==> src/rtl/mc_pkg.sv <==
// mc_pkg -- shared definitions for the multicycle controller and its datapath.
//   state_e  : controller state encodings (also visible on state_o)
//   IT_*     : instruction class codes decoded from the IR
//   PCSRC_*  : PC source mux selects
//   SRCB_*   : ALU B-operand mux selects
//   ALU_ADD  : ALU opcode used for PC increment and address calculation
//   ctrl_t   : bundle of every control output, in port order
package mc_pkg;

  typedef enum logic [2:0] {
    ST_FETCH  = 3'd0,
    ST_DECODE = 3'd1,
    ST_EXEC   = 3'd2,
    ST_MEM    = 3'd3,
    ST_WB     = 3'd4,
    ST_TRAP   = 3'd5
  } state_e;

  localparam logic [2:0] IT_ALU_REG = 3'd0;
  localparam logic [2:0] IT_ALU_IMM = 3'd1;
  localparam logic [2:0] IT_LOAD    = 3'd2;
  localparam logic [2:0] IT_STORE   = 3'd3;
  localparam logic [2:0] IT_BRANCH  = 3'd4;
  localparam logic [2:0] IT_JUMP    = 3'd5;

  localparam logic [1:0] PCSRC_INC    = 2'd0;
  localparam logic [1:0] PCSRC_BRANCH = 2'd1;
  localparam logic [1:0] PCSRC_TRAP   = 2'd2;

  localparam logic [1:0] SRCB_REG = 2'd0;
  localparam logic [1:0] SRCB_IMM = 2'd1;
  localparam logic [1:0] SRCB_ONE = 2'd2;

  localparam logic [2:0] ALU_ADD = 3'd0;

  localparam logic [1:0] COND_ALWAYS = 2'd0;
  localparam logic [1:0] COND_Z      = 2'd1;
  localparam logic [1:0] COND_N      = 2'd2;
  localparam logic [1:0] COND_V      = 2'd3;

  typedef struct packed {
    logic [2:0] aluoperation;
    logic [1:0] pcsrc;
    logic       pcwrite;
    logic       mems;
    logic       memread;
    logic       memwrite;
    logic       loadir;
    logic       regwrite;
    logic       srca;
    logic       loadf;
    logic [1:0] srcb;
    logic       irq_ack;
    logic       bus_err;
  } ctrl_t;

  // Classes 6 and 7 are unassigned and must trap.
  function automatic logic is_illegal(input logic [2:0] it);
    return it > IT_JUMP;
  endfunction

  function automatic logic branch_taken(input logic [1:0] cond, input logic z,
                                        input logic n, input logic v);
    case (cond)
      COND_ALWAYS: return 1'b1;
      COND_Z:      return z;
      COND_N:      return n;
      default:     return v;
    endcase
  endfunction

endpackage

==> src/rtl/mc_wait_timer.sv <==
// mc_wait_timer -- counts consecutive memory wait cycles.
//   clk, rst : clock and synchronous active-high reset
//   clr      : restart the count (controller changed state)
//   en       : this cycle is a wait cycle (memory not ready)
//   expired  : count has reached MEM_TIMEOUT
// The count saturates at MEM_TIMEOUT; TW must be wide enough that
// 2**TW > MEM_TIMEOUT.
module mc_wait_timer #(
  parameter int MEM_TIMEOUT = 15,
  parameter int TW          = 8
) (
  input  logic clk,
  input  logic rst,
  input  logic clr,
  input  logic en,
  output logic expired
);

  localparam logic [TW-1:0] LIMIT = TW'(MEM_TIMEOUT);

  logic [TW-1:0] cnt_q, cnt_d;

  always_comb begin
    cnt_d = cnt_q;
    if (clr) begin
      cnt_d = '0;
    end else if (en && (cnt_q != LIMIT)) begin
      cnt_d = cnt_q + 1'b1;
    end
  end

  always_ff @(posedge clk) begin
    if (rst) begin
      cnt_q <= '0;
    end else begin
      cnt_q <= cnt_d;
    end
  end

  // Expiry is judged against the registered count, so a mem_ready arriving
  // in the same cycle the count reaches the limit still wins.
  assign expired = (cnt_q == LIMIT);

endmodule

==> src/rtl/mc_ctrl.sv <==
// mc_ctrl -- multicycle CPU control unit.
//   clk, rst        : clock, synchronous active-high reset
//   it, opc, C      : instruction class, ALU opcode, branch condition from IR
//   z, n, v         : registered datapath flags
//   mem_ready       : memory completes the current access this cycle
//   irq             : level interrupt request
//   aluoperation, pcsrc, pcwrite, mems, memread, memwrite, loadir,
//   regwrite, srca, loadf, srcb : datapath controls (combinational)
//   irq_ack, bus_err : one-cycle event pulses
//   state_o          : current state encoding
module mc_ctrl
  import mc_pkg::*;
#(
  parameter int MEM_TIMEOUT = 15,
  parameter bit IRQ_EN      = 1'b1,
  parameter int TW          = 8
) (
  input  logic       clk,
  input  logic       rst,
  input  logic [2:0] it,
  input  logic [2:0] opc,
  input  logic [1:0] C,
  input  logic       z,
  input  logic       n,
  input  logic       v,
  input  logic       mem_ready,
  input  logic       irq,
  output logic [2:0] aluoperation,
  output logic [1:0] pcsrc,
  output logic       pcwrite,
  output logic       mems,
  output logic       memread,
  output logic       memwrite,
  output logic       loadir,
  output logic       regwrite,
  output logic       srca,
  output logic       loadf,
  output logic [1:0] srcb,
  output logic       irq_ack,
  output logic       bus_err,
  output logic [2:0] state_o
);

  state_e state_q, state_d;
  // Set on every FETCH entry except the one straight out of TRAP, so a
  // still-asserted irq cannot trap again before one instruction runs.
  logic   entry_q, entry_d;
  logic   expired;
  logic   timer_en, timer_clr;
  ctrl_t  ctl;
  ctrl_t  ctl_o;

  always_comb begin
    ctl     = '0;
    state_d = state_q;
    case (state_q)
      ST_FETCH: begin
        if (IRQ_EN && entry_q && irq) begin
          ctl.irq_ack = 1'b1;
          state_d     = ST_TRAP;
        end else if (mem_ready) begin
          ctl.memread      = 1'b1;
          ctl.loadir       = 1'b1;
          ctl.pcwrite      = 1'b1;
          ctl.pcsrc        = PCSRC_INC;
          ctl.srcb         = SRCB_ONE;
          ctl.aluoperation = ALU_ADD;
          state_d          = ST_DECODE;
        end else if (expired) begin
          ctl.bus_err = 1'b1;
          state_d     = ST_TRAP;
        end else begin
          ctl.memread = 1'b1;
        end
      end
      ST_DECODE: begin
        if (it == IT_JUMP) begin
          ctl.pcwrite = 1'b1;
          ctl.pcsrc   = PCSRC_BRANCH;
          state_d     = ST_FETCH;
        end else if (is_illegal(it)) begin
          ctl.bus_err = 1'b1;
          state_d     = ST_TRAP;
        end else begin
          state_d = ST_EXEC;
        end
      end
      ST_EXEC: begin
        case (it)
          IT_ALU_REG, IT_ALU_IMM: begin
            ctl.aluoperation = opc;
            ctl.srca         = 1'b1;
            ctl.srcb         = (it == IT_ALU_IMM) ? SRCB_IMM : SRCB_REG;
            ctl.loadf        = 1'b1;
            state_d          = ST_WB;
          end
          IT_LOAD, IT_STORE: begin
            ctl.aluoperation = ALU_ADD;
            ctl.srca         = 1'b1;
            ctl.srcb         = SRCB_IMM;
            state_d          = ST_MEM;
          end
          IT_BRANCH: begin
            if (branch_taken(C, z, n, v)) begin
              ctl.pcwrite = 1'b1;
              ctl.pcsrc   = PCSRC_BRANCH;
            end
            state_d = ST_FETCH;
          end
          default: state_d = ST_FETCH;
        endcase
      end
      ST_MEM: begin
        ctl.mems = 1'b1;
        if (mem_ready || !expired) begin
          ctl.memread  = (it == IT_LOAD);
          ctl.memwrite = (it != IT_LOAD);
          if (mem_ready) begin
            state_d = (it == IT_LOAD) ? ST_WB : ST_FETCH;
          end
        end else begin
          // Timed out: abandon the access rather than keep driving it.
          ctl.bus_err = 1'b1;
          state_d     = ST_TRAP;
        end
      end
      ST_WB: begin
        ctl.regwrite = 1'b1;
        state_d      = ST_FETCH;
      end
      ST_TRAP: begin
        ctl.pcwrite = 1'b1;
        ctl.pcsrc   = PCSRC_TRAP;
        state_d     = ST_FETCH;
      end
      default: state_d = ST_FETCH;
    endcase
  end

  always_comb begin
    entry_d = entry_q;
    if (state_q == ST_FETCH) begin
      entry_d = 1'b0;
    end
    if ((state_d == ST_FETCH) && (state_q != ST_FETCH)) begin
      entry_d = (state_q != ST_TRAP);
    end
  end

  always_ff @(posedge clk) begin
    if (rst) begin
      state_q <= ST_FETCH;
      entry_q <= 1'b1;
    end else begin
      state_q <= state_d;
      entry_q <= entry_d;
    end
  end

  assign timer_en  = ((state_q == ST_FETCH) || (state_q == ST_MEM)) && !mem_ready;
  assign timer_clr = (state_d != state_q);

  mc_wait_timer #(
    .MEM_TIMEOUT(MEM_TIMEOUT),
    .TW         (TW)
  ) u_wait (
    .clk    (clk),
    .rst    (rst),
    .clr    (timer_clr),
    .en     (timer_en),
    .expired(expired)
  );

  // Outputs are forced quiet while reset is held so no access can leak out.
  assign ctl_o        = rst ? '0 : ctl;
  assign aluoperation = ctl_o.aluoperation;
  assign pcsrc        = ctl_o.pcsrc;
  assign pcwrite      = ctl_o.pcwrite;
  assign mems         = ctl_o.mems;
  assign memread      = ctl_o.memread;
  assign memwrite     = ctl_o.memwrite;
  assign loadir       = ctl_o.loadir;
  assign regwrite     = ctl_o.regwrite;
  assign srca         = ctl_o.srca;
  assign loadf        = ctl_o.loadf;
  assign srcb         = ctl_o.srcb;
  assign irq_ack      = ctl_o.irq_ack;
  assign bus_err      = ctl_o.bus_err;
  assign state_o      = rst ? ST_FETCH : state_q;

endmodule

==> config.mk <==
export PLATFORM = ihp-sg13g2
export DESIGN_NAME = mc_ctrl
export DESIGN_NICKNAME = d
export VERILOG_FILES = /design/src/rtl/mc_pkg.sv /design/src/rtl/mc_wait_timer.sv /design/src/rtl/mc_ctrl.sv
export SDC_FILE = /design/constraint.sdc
export NUM_CORES = 1
export LEC_CHECK = 0
export BUFFER_PORTS_ARGS = -buffer_cell sg13g2_buf_2
export CAP_MARGIN = 30
export CORE_MARGIN = 18
export CORE_UTILIZATION = 45
export CTS_CLUSTER_DIAMETER = 100
export DETAILED_ROUTE_END_ITERATION = 12
export GPL_TIMING_DRIVEN = 0
export PLACE_DENSITY = 0.72
export SLEW_MARGIN = 10
export SYNTH_ARGS = -nofsm -noshare
export SYNTH_HDL_FRONTEND = slang
export SYNTH_SLANG_ARGS = --single-unit
==> constraint.sdc <==
create_clock -name clk -period 1.4 [get_ports clk]
set_clock_uncertainty 0.2 [all_clocks]
set_input_delay 0.28 -clock clk [delete_from_list [all_inputs] [get_ports clk]]
set_output_delay 0.28 -clock clk [all_outputs]
set_load 0.01 [all_outputs]
# == Yosys cells after proc, flatten, opt, wreduce, memory -nomap -nowiden ==
# Cells that the tools add are included.
# word_totals
register_bits,12
latch_bits,0
ram_bits,0
mem_bits_ro,0
output_inout_bits,20
elab_cells,93
memories,0
# classes
add_sub_neg,1
mul,0
div,0
n_lt_le_gt_ge,1
eq_ne,17
shift,0
muxes,53
n_bitwise,0
reduce_logical,18
# ops
operator,count
3-bit 2-to-1 mux,11
1-bit 2-to-1 mux,26
3-bit case mux with 4 select lines,2
17-bit 2-to-1 mux,1
3-bit by 2-bit == test with 1-bit output (second input constant),4
3-bit == test (second input constant),4
2-bit 2-to-1 mux,6
3-bit case mux with 2 select lines,2
3-bit zero test,3
8-bit by 1-bit adder with 8-bit output (second input constant),1
8-bit by 4-bit == test with 1-bit output (second input constant),1
8-bit by 4-bit inequality test with 1-bit output (second input constant),1
3-bit by 1-bit == test with 1-bit output (second input constant),2
1-bit case mux with 3 select lines,2
2-bit OR reduction,3
1-bit logical AND,4
1-bit case mux with 2 select lines,2
2-bit case mux with 2 select lines,1
4-bit OR reduction,1
3-bit greater-than comparator (second input constant),1
3-bit by 2-bit inequality test with 1-bit output (second input constant),1
3-bit inequality test,1
3-bit inequality test (second input constant),1
3-bit nonzero test,1
other kinds (6),8

# == Logic depth before layout (Yosys ltp) ==
# Gate-level depths: netlist of the first run.
# logic_depth
word_depth,8
depth_mapped,7

# == By module ==
# From an unflattened synthesis of the first run, not the netlist that was laid out.
# hier_totals
hier_cells,144
hier_area_um2,1847.0
# by_module_without_submodules
module,n_inst,cells_each,area_per_inst_um2,seq_area_each_um2
mc_ctrl,1,96,1055.9,196.0
mc_wait_timer,1,48,791.1,391.9

# == Least setup slack after synthesis of the first run ==
# No wires, ideal clock.
# synth_path
path_type,register to output
from,register state_q[0]
to,output port pcwrite
arrival_ps,937
slack_ps,-17
path_stages_with_launch,7
path_buffers,1
cell_sequence,dfrbpq_1 > buf_2 > nand2b_1 > nor2_1 > a22oi_1 > nor4_1 > or3_1
# synth_via
elab_chain_cells,3
elab_cells_between_ends,6
classes_between,eq/ne: 3; mux: 2; reduce/logical: 1
# synth_rtl
element,line,rtl
start: declaration,mc_ctrl.sv:44,"state_e state_q, state_d;"
start signal: assignment,mc_ctrl.sv:155,state_q <= state_d;
"3-bit == test, or another cell as far along",mc_ctrl.sv:56,case (state_q)
3-bit case mux with 4 select lines (*),mc_ctrl.sv:56,
17-bit 2-to-1 mux (*),mc_ctrl.sv:175,assign ctl_o = rst ? '0 : ctl;
end: declaration,mc_ctrl.sv:30,"output logic pcwrite,"
# Mark *: on every way between the ends. The rest lies on a longest branch, timed or not.

# == Worst setup path in the final report of the first run ==
# layout_path
from,register state_q[0]
to,output port aluoperation[2]
# layout_via
elab_chain_cells,3
elab_cells_between_ends,4
classes_between,eq/ne: 1; mux: 2; reduce/logical: 1
# layout_rtl
element,line,rtl
3-bit by 2-bit == test with 1-bit output or 3-bit zero test (tied branches),mc_ctrl.sv:56,
3-bit case mux with 2 select lines (*),mc_ctrl.sv:56,
17-bit 2-to-1 mux (*),mc_ctrl.sv:175,
end: declaration,mc_ctrl.sv:28,"output logic [2:0] aluoperation,"
# Marked as above.

==> metrics.md, run 1 <==
| Metric | Value |
|---|---|
| Max Cap Viol | 0 |
| Clock sinks | 12 |
| Filler Cell Count | 160 |
| Vias in the first global route | 1,304 |
| Clock-pin slew on the worst setup and hold paths | 70 ps |
| Detailed placement HPWL | 3.41 mm |
| Port Buffers | 34 |
| Core Region | between 3000 and 4000 um^2 |
| Hold Crit Start | rst |
| Design area | 3110 um^2 |
| Period utilization | 120% |
| Worst Setup Slack, final | -282 ps |
| Register area | 593 um^2 |
| Final wirelength | between 6 and 7 mm |
| Chip width | a little over 100 um |
| Fraction of the yosys area taken by sequential cells | 30.9% |
| Largest net degree at the start of global routing | 9 |
| Placed inst area | 2330 um^2 |
| Syn Area/Cell | approximately 14 um^2 |
| First-pass GRT wire length | slightly below 9 mm |
| Metal3 usage | slightly above 10% |
| Synth Instances | 141 |
| Crit Path Class | register to output pin |
| PD cells | 424 nW/um^2 |
| Die height | 101 um |
| Overall power | 1.32 mW |
| Global Route Metal4 Usage | 0.981% |
| Crit. End Element | output pin |
| GP Congestion | between 0.5 and 0.6 |
| Max-slew violations | 0 |
| Fmax | 0.595 GHz |
| R2r startpoint | state_q[0]$_SDFF_PP0_ |
| GR peak layer | Metal2 |
| Actual slew at the worst max-slew pin | 218 ps |
| Drt wl/cell | approximately 27 um |
| Fin nets | 256 |
| Initial antenna violation count | 0 |
| Clk buf depth | 2 |
| WP data required | 920 ps |
| Ports | 35 |
| Tot GR Track Use | under 10% |
| CP startpoint | state_q[0]$_SDFF_PP0_ |
| DRT iter0 DRCs | 115 |
| Vias | 1,457 |
| Yosys warnings | 1 |
| Syn-to-layout area delta | 63.3% |
| Drt pass-1 iters | 4 |
| CTS tree | built |
| Setup repair after global routing missed its margin | yes |
| R2r setup slk | -200 ps |
| Critical path's top delay family | simple AND/OR/NAND/NOR gates |
| Post-route ant nets | 0 |
| ANT cells | 0 |
| Final Setup Violations | 29 |
| Final Hold Vio Count | 0 |
| Max IR drop VDD | 4900 uV |
| Max-fanout violation count | 0 |
| Die area | 10,200 um^2 |
| Post-route minimum period | approximately 1700 ps |
| Leak Pwr | roughly 81 nW |
| Remaining Overflow, GRT | 0 |
| Remaining DRCs | 0 |
| Post-synthesis register bit count | 12 |
| Status | complete, but fails checks |
| Via-to-Cell Ratio | 6.10 |
| Clk Latency, worst-skew pair | around 180 ps |
| Metal2 Usage GRT | a little over a fifth |
| Final setup TNS | -5250 ps |
| CTS buffer count | 3 |
| CP max-delay cell | dfrbpq_2 |
| Starting density of the core | 48.6% |
| Clock root buffer | buf_2 |
| Crit path arrival time | roughly 1200 ps |
| Critical path cell sequence | buf_8 -> buf_16 -> nand2b_2 -> buf_2 -> or3_1 -> nor2_2 -> and2_1 -> buf_2 |
| Metal3 wire len | 2.47 mm |
| Synthesized area | 1910 um^2 |
| N_taps | 0 |
| Crit start category | register |
| Hold Path Class | input pin to register |
| Crit path largest cell delay | around 210 ps |
| Metal4 wire len | 527 um |
| WP buf/inv | 4 |
| Placement row count | 16 |
| CP most frequent cell | buf_2 |
| Metal2 WL | 3.43 mm |
| H-tree depth | 1 |
| Fin util | 79.4% |
| Share of cells above drive strength 1 | a little over two fifths |
| Slew HR | 91.3% |
| Pre-CTS WS | -226 ps |
| Netlist cell types | 34 |
| Multi-input logic area | between 1000 and 1500 um^2 |
| Worst-path maximum fanout | 4 |
| Violated checks | setup timing |
[report_power, final]
group          total (mW)  internal, mW  switching, mW
Clock               0.121        0.0432         0.0782
Combinational       0.688         0.378          0.310
Sequential          0.508         0.495         0.0130
[metal layers]
metal	vias to the layer above	part of all wire (%)
Metal5	-	0.40
Metal2	692	53
Metal4	8	8.2
Metal1	676	-
Metal3	81	38
[worst paths after layout]
check                                                    end  cells past startpoint
worst max-delay path                         aluoperation[2]                      8
worst min-delay path                   state_q[0]$_SDFF_PP0_                      3
worst max register to register  u_wait.cnt_q[3]$_SDFFE_PP0P_                     10
worst min register to register  u_wait.cnt_q[7]$_SDFFE_PP0P_                      2
[layout by cell type, fill, tap and decap left out, types with 4 or more instances in the layout]
cell / instances
tiehi: 12
a22oi_1: 4
nand2_1: 8
dfrbpq_1: 9
buf_8: 10
buf_16: 4
and2_1: 8
buf_1: 34
nor2_1: 13
xor2_1: 6
o21ai_1: 7
nor2_2: 9
buf_2: 45
nor3_2: 10
nor2b_1: 5
[area by class of cell]
type / instances / share of cell area (%)
Buffer: 7 / 4.26
Tie cell: 12 / 2.80
Multi-Input combinational cell: 115 / 41.9
Timing Repair Buffer: 84 / 29.8
Clock buffer: 3 / 0.875
Inverter: 6 / 1.34
Sequential cell: 12 / 19.1
[worst min-delay path, stage by stage]
cell and delay [ps]:
buf_2 70, buf_1 110, nor2b_1 40
[synth_stat cells (all sizes together)]
cell type,n,area share [%]
or2,2,0.95
xnor2,2,1.5
or3,2,1.3
tiehi,1,0.38
and3,1,0.67
or4,3,2.3
nor3,11,8.3
and2,11,5.3
nor4,3,2.3
a21oi,6,2.9
dfrbpq,12,31
a22oi,4,2.3
o21ai,7,3.3
nand3,3,1.4
a221oi,2,1.5
nor2b,8,3.8
xor2,6,4.6
inv,6,1.7
nand2,11,4.4
mux2,2,1.9
nand2b,4,1.9
nand4,2,1.1
buf,7,4.5
a21o,1,0.67
nor2,22,8.6
and4,2,1.5
[metrics by stage]
| stage | hold WS (ps) | std cells |
|---|---|---|
| floorplan | 133 | 152 |
| global placement | 147 | 186 |
| detailed placement | 158 | 190 |
| CTS | 122 | 226 |
| global route | 156 | 239 |
| finish | 155 | 239 |
[repair_timing]
action	CTS	global route
cloned	0	0
setup endpoints to repair	28	30
resized for setup	38	33
pin swaps	28	30
hold buffers	0	0
setup buffers	35	17
[sequential cells by signal (all words and copies together) (netlist names)]
register	flops
state_q	3
u_wait.cnt_q	8
entry_q	1
[cell families after synthesis]
logic type             after synthesis  share of synthesized area (%)
AND/OR/NAND/NOR                     85                           43.9
AO/OA/AOI/OAI                       20                           10.7
buffers and inverters               13                           6.19
flip-flops                          12                           30.9
XOR/XNOR                             8                           6.10
multiplexers                         2                           1.90
other                                1                          0.381
Power figures use the tool's default switching activity.
==> run 2: changes to the inputs <==
- PLACE_DENSITY: 0.72 -> 0.69
- RECOVER_POWER: default -> 50
- REMOVE_ABC_BUFFERS: default -> 1
==> run 2 against run 1 <==
Utilization decreased by 3.5 points. Non-clock buffer count grew 4. Clock power is 8% lower. Register-to-register slack improved by 100 ps. Worst setup slack better by 44 ps. Wire length shrank 3.1%. Power decreased by 7.3%. Sequential share of layout area rose by 1.1 points. The flow still finishes with violations (setup timing). Critical endpoint is now memwrite. Final cell count increased by 1.7%. Clock-buffer cell count unchanged. Sequential power is 0.8% higher. Worst hold slack got worse by 68 ps.
==> metrics.md, run 2 (synthesized netlist as in run 1, its figures left out) <==
| Metric | Value |
|---|---|
| Net Sw Frac | 31.4% (+0.93 points) |
| CTS buffer count | 3 (unchanged) |
| Commonest cells after routing, fill and taps aside | buf_1, buf_2, nor2_1, tiehi, buf_8 |
| Crit Path Class | register to output pin |
| Net Sw Power | 0.383 mW (-4.4%) |
| Die height | 101 um (unchanged) |
| H-tree depth | 1 (unchanged) |
| WP buf/inv | 3 (-1) |
| Crit path arrival time | 1160 ps (-40 ps) |
| Crit path largest cell delay | 210 ps (about the same) |
| Leak Pwr | 85.7 nW (+5.5%) |
| Syn-to-layout area delta | 56.2% |
| Share of cells above drive strength 1 | 40.3% (-2.8 points) |
| Critical path cell sequence | buf_8 -> buf_1 -> nand2_2 -> nor2_2 -> nand2b_1 -> nor3_1 -> buf_2 |
| Chip width | 101 um (unchanged) |
| Final wirelength | 6.25 mm (-3.1%) |
| First-pass GRT wire length | 8.27 mm (-6.0%) |
| Crit start category | register |
| Setup repair after global routing missed its margin | yes |
| Crit. End Element | output pin |
| Max-slew violations | 0 (unchanged) |
| Vias | 1,474 (+1.2%) |
| Clk buf depth | 2 (unchanged) |
| N_taps | 0 (unchanged) |
| Post-Place Cells | 186 (-2.1%) |
| Final setup TNS | -2510 ps (+2740 ps) |
| CP max-delay cell | dfrbpq_2 |
| Seq pwr share | 41.9% (+3.3 points) |
| R2r startpoint | state_q[0]$_SDFF_PP0_ |
| Ports | 35 (unchanged) |
| Tot GR Track Use | 7.24% (-0.50 points) |
| Core Region | 3920 um^2 (unchanged) |
| ANT cells | 0 (unchanged) |
| P_int | 0.839 mW (-8.5%) |
| Slew HR | 92.4% (+1.0 points) |
| Period utilization | 117% (-3.1 points) |
| R2r setup slk | -100 ps (+100 ps) |
| Via-to-Cell Ratio | 6.07 (-0.50%) |
| Worst-path maximum fanout | 6 (+2) |
| Largest net degree at the start of global routing | 9 (unchanged) |
| Die area | 10,200 um^2 (unchanged) |
| Worst Setup EP | memwrite |
| Status | complete, but fails checks |
| Vias in the first global route | 1,250 (-4.1%) |
| Largest registers | u_wait.cnt_q (8), state_q (3), entry_q (1) |
| Clock share of power | 9.1% (about the same) |
| Post-route minimum period | 1640 ps (-43.8 ps) |
| Comb pwr share | 49.0% (-3.2 points) |
| Max IR drop VDD | 3130 uV (-36%) |
| Clock-pin slew on the worst setup and hold paths | 60 ps (about the same) |
| Final Hold Vio Count | 0 (unchanged) |
| Starting density of the core | 48.6% (unchanged) |
| Commonest non-fill, non-tap cell in the layout | buf_1 |
| DRT iter0 DRCs | 157 (+37%) |
| Remaining DRCs | 0 (unchanged) |
| PD cells | 411 nW/um^2 (-3.0%) |
| Top reg by flops | u_wait.cnt_q |
| Worst hold path cell count | 2 (-1) |
| GP Congestion | 0.506 (-3.6%) |
| Max Cap Viol | 0 (unchanged) |
| Placement row count | 16 (unchanged) |
| Remaining Overflow, GRT | 0 (unchanged) |
| Post-route ant nets | 0 (unchanged) |
| Final Setup Violations | 25 (-14%) |
| WP data required | 920 ps (about the same) |
| Hold Path Class | input pin to register |
| Critical path depth in cells | 7 (-1) |
| Max-fanout violation count | 0 (unchanged) |
| Initial antenna violation count | 0 (unchanged) |
| Fmax | 0.610 GHz (+2.7%) |
| CTS tree | built |
| Reg2Reg Depth | 9 (-1) |
| Overall power | 1.22 mW (-7.3%) |
| Clk Latency, worst-skew pair | 170 ps (about the same) |
| Detailed placement HPWL | 3.38 mm (-0.89%) |
| R2R Path End | u_wait.cnt_q[6]$_SDFFE_PP0P_ |
| Drt wl/cell | 25.7 um (-4.7%) |
| Non-filler instance count after layout | 243 (+1.7%) |
| Violated checks | setup timing |
| Drt pass-1 iters | 4 (unchanged) |
| Fin nets | 260 (+1.6%) |
| Port Buffers | 34 (unchanged) |
| Hold buffers post-CTS | 0 (unchanged) |
| Critical path's top delay family | simple AND/OR/NAND/NOR gates |
| Max reg flops | 8 (unchanged) |
| CP startpoint | state_q[0]$_SDFF_PP0_ |
| Actual slew at the worst max-slew pin | 192 ps (-26.0 ps) |
| Clock root buffer | buf_2 |
| Worst Setup Slack, final | -238 ps (+43.8 ps) |
| Clock sinks | 12 (unchanged) |
-- run 2: changes by cell type in the layout (fill, tap and decap cells not counted), sizes merged --
| cell | delta |
|---|---|
| buf | +4 |
-- run 2: what timing repair did --
action                                  CTS  global route
endpoints found under the setup margin   26            26
resized for setup                        27            34
pin swaps                                14            22
setup buffers                            25            32
cloned                                    0             0
-- run 2: layer usage --
metal   routed length (um)  global-route usage, %  up-vias
Metal4                 622                  0.841        0
Metal5                   0                      0        -
Metal1                   -                      -      686
Metal3                2370                   9.64      103
Metal2                3260                   20.0      685
-- run 2: layout make-up --
| class | instances | area [um^2] |
|---|---|---|
| sequential | 12 | 599 |
| clock buffer | 3 | 27.2 |
| multi-input combinational | 115 | 1300 |
| tie | 12 | 87.1 |
| fill | 161 | 943 |
| timing repair buffer | 95 | 924 |
| inverter | 6 | 39.9 |
-- run 2: worst reg2reg max path, stage delays in order (launching register included) --
cell	delay (ps)
dfrbpq_2	210
buf_1	80
buf_8	80
buf_8	70
nor2_1	80
a221oi_1	110
o21ai_1	180
a22oi_1	140
buf_8	130
nor3_2	100
-- run 2: worst min-delay path by stage --
stage / endpoint / slack, ps / start
detailed placement: u_wait.cnt_q[3]$_SDFFE_PP0P_ / 160 / u_wait.cnt_q[3]$_SDFFE_PP0P_
global placement: u_wait.cnt_q[7]$_SDFFE_PP0P_ / 150 / u_wait.cnt_q[7]$_SDFFE_PP0P_
floorplan: state_q[0]$_SDFF_PP0_ / 130 / rst
finish: state_q[2]$_SDFF_PP0_ / 90 / rst
CTS: state_q[1]$_SDFF_PP0_ / 70 / rst
global route: state_q[2]$_SDFF_PP0_ / 80 / rst
-- run 2: stage by stage --
stage	setup WS, ps	area (um^2)	utilization (%)	hold slack [ps]
global placement	-240	2210	56.3	149
CTS	-164	2620	66.9	72.4
floorplan	-74.1	1900	-	133
global route	-314	2980	75.9	81.5
detailed placement	-240	2260	57.6	156
finish	-238	2980	75.9	86.6
-- run 2: power by group through the flow --
stage,combinational [mW],clock [mW],sequential [mW]
final,0.598,0.111,0.512
after global routing,0.637,0.125,0.513
after CTS,0.452,0.113,0.510
after detailed placement,0.326,0,0.514
after global placement,0.284,0,0.534
after floorplan,0.204,0,0.526
==> run 3: changes to the inputs <==
- CTS_BUF_LIST: default -> sg13g2_buf_4 sg13g2_buf_8
==> run 3 against run 2 <==
The flow still finishes with violations (setup timing). Final cell count is 1.2% lower. Utilization is 1.3 points lower. Critical path depth is 2 higher. Via count is 2.8% lower. Maximum frequency is 4.4% higher. Power is 0.30% higher. Sequential power is 0.8% higher. Flip-flop and latch count stayed put. Clock power is 39% higher. Largest power group unchanged.
==> metrics.md, run 3 (synthesized netlist as in run 1, its figures left out) <==
| Metric | Value |
|---|---|
| Metal3 usage | 9.53% (-0.10 points) |
| Clk buf depth | 2 (unchanged) |
| Critical path cell sequence | buf_8 -> buf_1 -> buf_8 -> xnor2_1 -> and2_2 -> a21o_1 -> or4_2 -> buf_8 -> nor3_2 |
| Comb pwr share | 45.3% (-3.7 points) |
| Crit path arrival time | 1420 ps (+260 ps) |
| Post-route minimum period | 1570 ps (-69.6 ps) |
| Metal3 wire len | 2.22 mm (-6.4%) |
| Metal2 Usage GRT | 18.6% (-1.4 points) |
| Max Cap Viol | 0 (unchanged) |
| Hold Path Class | input pin to register |
| Actual slew at the worst max-slew pin | 210 ps (+18.1 ps) |
| Period utilization | 112% (-5.0 points) |
| CP most frequent cell | buf_8 |
| Top reg by flops | u_wait.cnt_q |
| P_int | 0.858 mW (+2.3%) |
| CTS tree | built |
| Post-route ant nets | 0 (unchanged) |
| First-pass GRT wire length | 7.91 mm (-4.4%) |
| Core Region | 3920 um^2 (unchanged) |
| Tot GR Track Use | 6.81% (-0.43 points) |
| Slew HR | 91.6% (-0.72 points) |
| Max IR drop VDD | 4030 uV (+29%) |
| Port Buffers | 34 (unchanged) |
| Filler Cell Count | 158 (-1.9%) |
| Die height | 101 um (unchanged) |
| Crit. End Element | register |
| Placed inst area | 2260 um^2 (unchanged) |
| Hold buffers post-CTS | 0 (unchanged) |
| Clock sinks | 12 (unchanged) |
| Via-to-Cell Ratio | 5.97 (-1.6%) |
| Design area | 2930 um^2 (-1.6%) |
| Worst Setup Slack, final | -168 ps (+69.6 ps) |
| CP max-delay cell | or4_2 |
| N_taps | 0 (unchanged) |
| Starting density of the core | 48.6% (unchanged) |
| Largest net degree at the start of global routing | 9 (unchanged) |
| Vias | 1,432 (-2.8%) |
| Clock share of power | 12.6% (+3.5 points) |
| Max-fanout violation count | 0 (unchanged) |
| CTS buffer count | 3 (unchanged) |
| Commonest cells after routing, fill and taps aside | buf_1, buf_2, nor2_1, tiehi, and2_1 |
| Global Route Metal4 Usage | 0.421% (-0.42 points) |
| Placement row count | 16 (unchanged) |
| Initial antenna violation count | 0 (unchanged) |
| Clock-pin slew on the worst setup and hold paths | 40 ps (-20 ps) |
| WP buf/inv | 4 (+1) |
| Violated checks | setup timing |
| Metal4 wire len | 624 um (+0.32%) |
| Ports | 35 (unchanged) |
| GR peak layer | Metal2 |
| Final wirelength | 6.02 mm (-3.7%) |
| Syn-to-layout area delta | 53.6% |
| Multi-input logic area | 1280 um^2 (-1.4%) |
| DRT iter0 DRCs | 181 (+15%) |
| Fin nets | 257 (-1.2%) |
| Clk Latency, worst-skew pair | 180 ps (about the same) |
| WP data required | 1250 ps (+330 ps) |
| Crit start category | register |
| Crit path largest cell delay | 260 ps (+50 ps) |
| Largest registers | u_wait.cnt_q (8), state_q (3), entry_q (1) |
| Worst-path maximum fanout | 8 (+2) |
| Status | complete, but fails checks |
| Drt pass-1 iters | 4 (unchanged) |
| Leak Pwr | 89.7 nW (+4.6%) |
| H-tree depth | 1 (unchanged) |
| ANT cells | 0 (unchanged) |
| Vias in the first global route | 1,256 (+0.48%) |
| Setup repair after global routing missed its margin | yes |
| GP Congestion | 0.506 (unchanged) |
| Net Sw Power | 0.368 mW (-4.0%) |
| Net Sw Frac | 30.0% (-1.4 points) |
| Die area | 10,200 um^2 (unchanged) |
| Final Setup Violations | 26 (+4.0%) |
| Share of cells above drive strength 1 | 36.3% (-4.1 points) |
| Detailed placement HPWL | 3.38 mm (unchanged) |
| PD cells | 419 nW/um^2 (+2.0%) |
| Register area | 601 um^2 (+0.30%) |
| Max reg flops | 8 (unchanged) |
| Overall power | 1.23 mW (+0.30%) |
| Remaining DRCs | 0 (unchanged) |
| Commonest non-fill, non-tap cell in the layout | buf_1 |
| Clock root buffer | buf_4 |
| Drt wl/cell | 25.1 um (-2.5%) |
| Remaining Overflow, GRT | 0 (unchanged) |
| Seq pwr share | 42.1% (+0.2 points) |
| Max-slew violations | 0 (unchanged) |
| Final Hold Vio Count | 0 (unchanged) |
| Crit Path Class | register to register |
| Chip width | 101 um (unchanged) |
| Metal2 WL | 3.18 mm (-2.5%) |
| Fmax | 0.638 GHz (+4.4%) |
| Critical path's top delay family | simple AND/OR/NAND/NOR gates |
==> run 3: cell count changes in the layout (fill, tap and decap cells not counted), sizes merged <==
cell | previous run | this run
buf | 98 | 95
==> run 3: cell type report <==
class	instances	area share (%)
Timing Repair Buffer	92	29.9
Clock buffer	3	1.49
Sequential cell	12	20.5
Inverter	6	1.30
Tie cell	12	2.98
Multi-Input combinational cell	115	43.8
==> run 3: routing by layer <==
layer / share of wire (%) / vias to the layer above
Metal5: 0 / -
Metal4: 10 / 0
Metal3: 37 / 96
Metal2: 53 / 653
Metal1: - / 683
==> run 3: power by group through the flow <==
stage / sequential, mW / combinational, mW / clock [mW]
floorplan: 0.526 / 0.204 / 0
global placement: 0.534 / 0.284 / 0
detailed placement: 0.514 / 0.326 / 0
CTS: 0.513 / 0.455 / 0.156
global route: 0.518 / 0.594 / 0.167
finish: 0.516 / 0.556 / 0.154
==> run 3: timing repair <==
action                                  in CTS  in global routing
pin swaps                                   15                 22
endpoints found under the setup margin      25                 27
gates resized for setup                     24                 25
cloned                                       0                  0
setup buffers                               28                 24
==> run 3: through the flow <==
step                cells  hold WS, ps  setup slack [ps]  setup TNS, ps  utilization, %
floorplan             145          133             -74.1           -179               -
global placement      179          149              -240          -2600            56.3
detailed placement    186          156              -240          -3200            57.6
CTS                   216         71.2              -156          -1810            67.6
global route          240         87.9              -227          -4640            74.7
finish                240         88.3              -168          -3360            74.7
==> run 3: final timing paths <==
kind	start	endpoint	slack [ps]	depth (start not counted)
max	state_q[0]$_SDFF_PP0_	u_wait.cnt_q[1]$_SDFFE_PP0P_	-170	9
max reg2reg	state_q[0]$_SDFF_PP0_	u_wait.cnt_q[1]$_SDFFE_PP0P_	-170	9
min	rst	state_q[1]$_SDFF_PP0_	90	2
min reg2reg	u_wait.cnt_q[1]$_SDFFE_PP0P_	u_wait.cnt_q[1]$_SDFFE_PP0P_	170	2
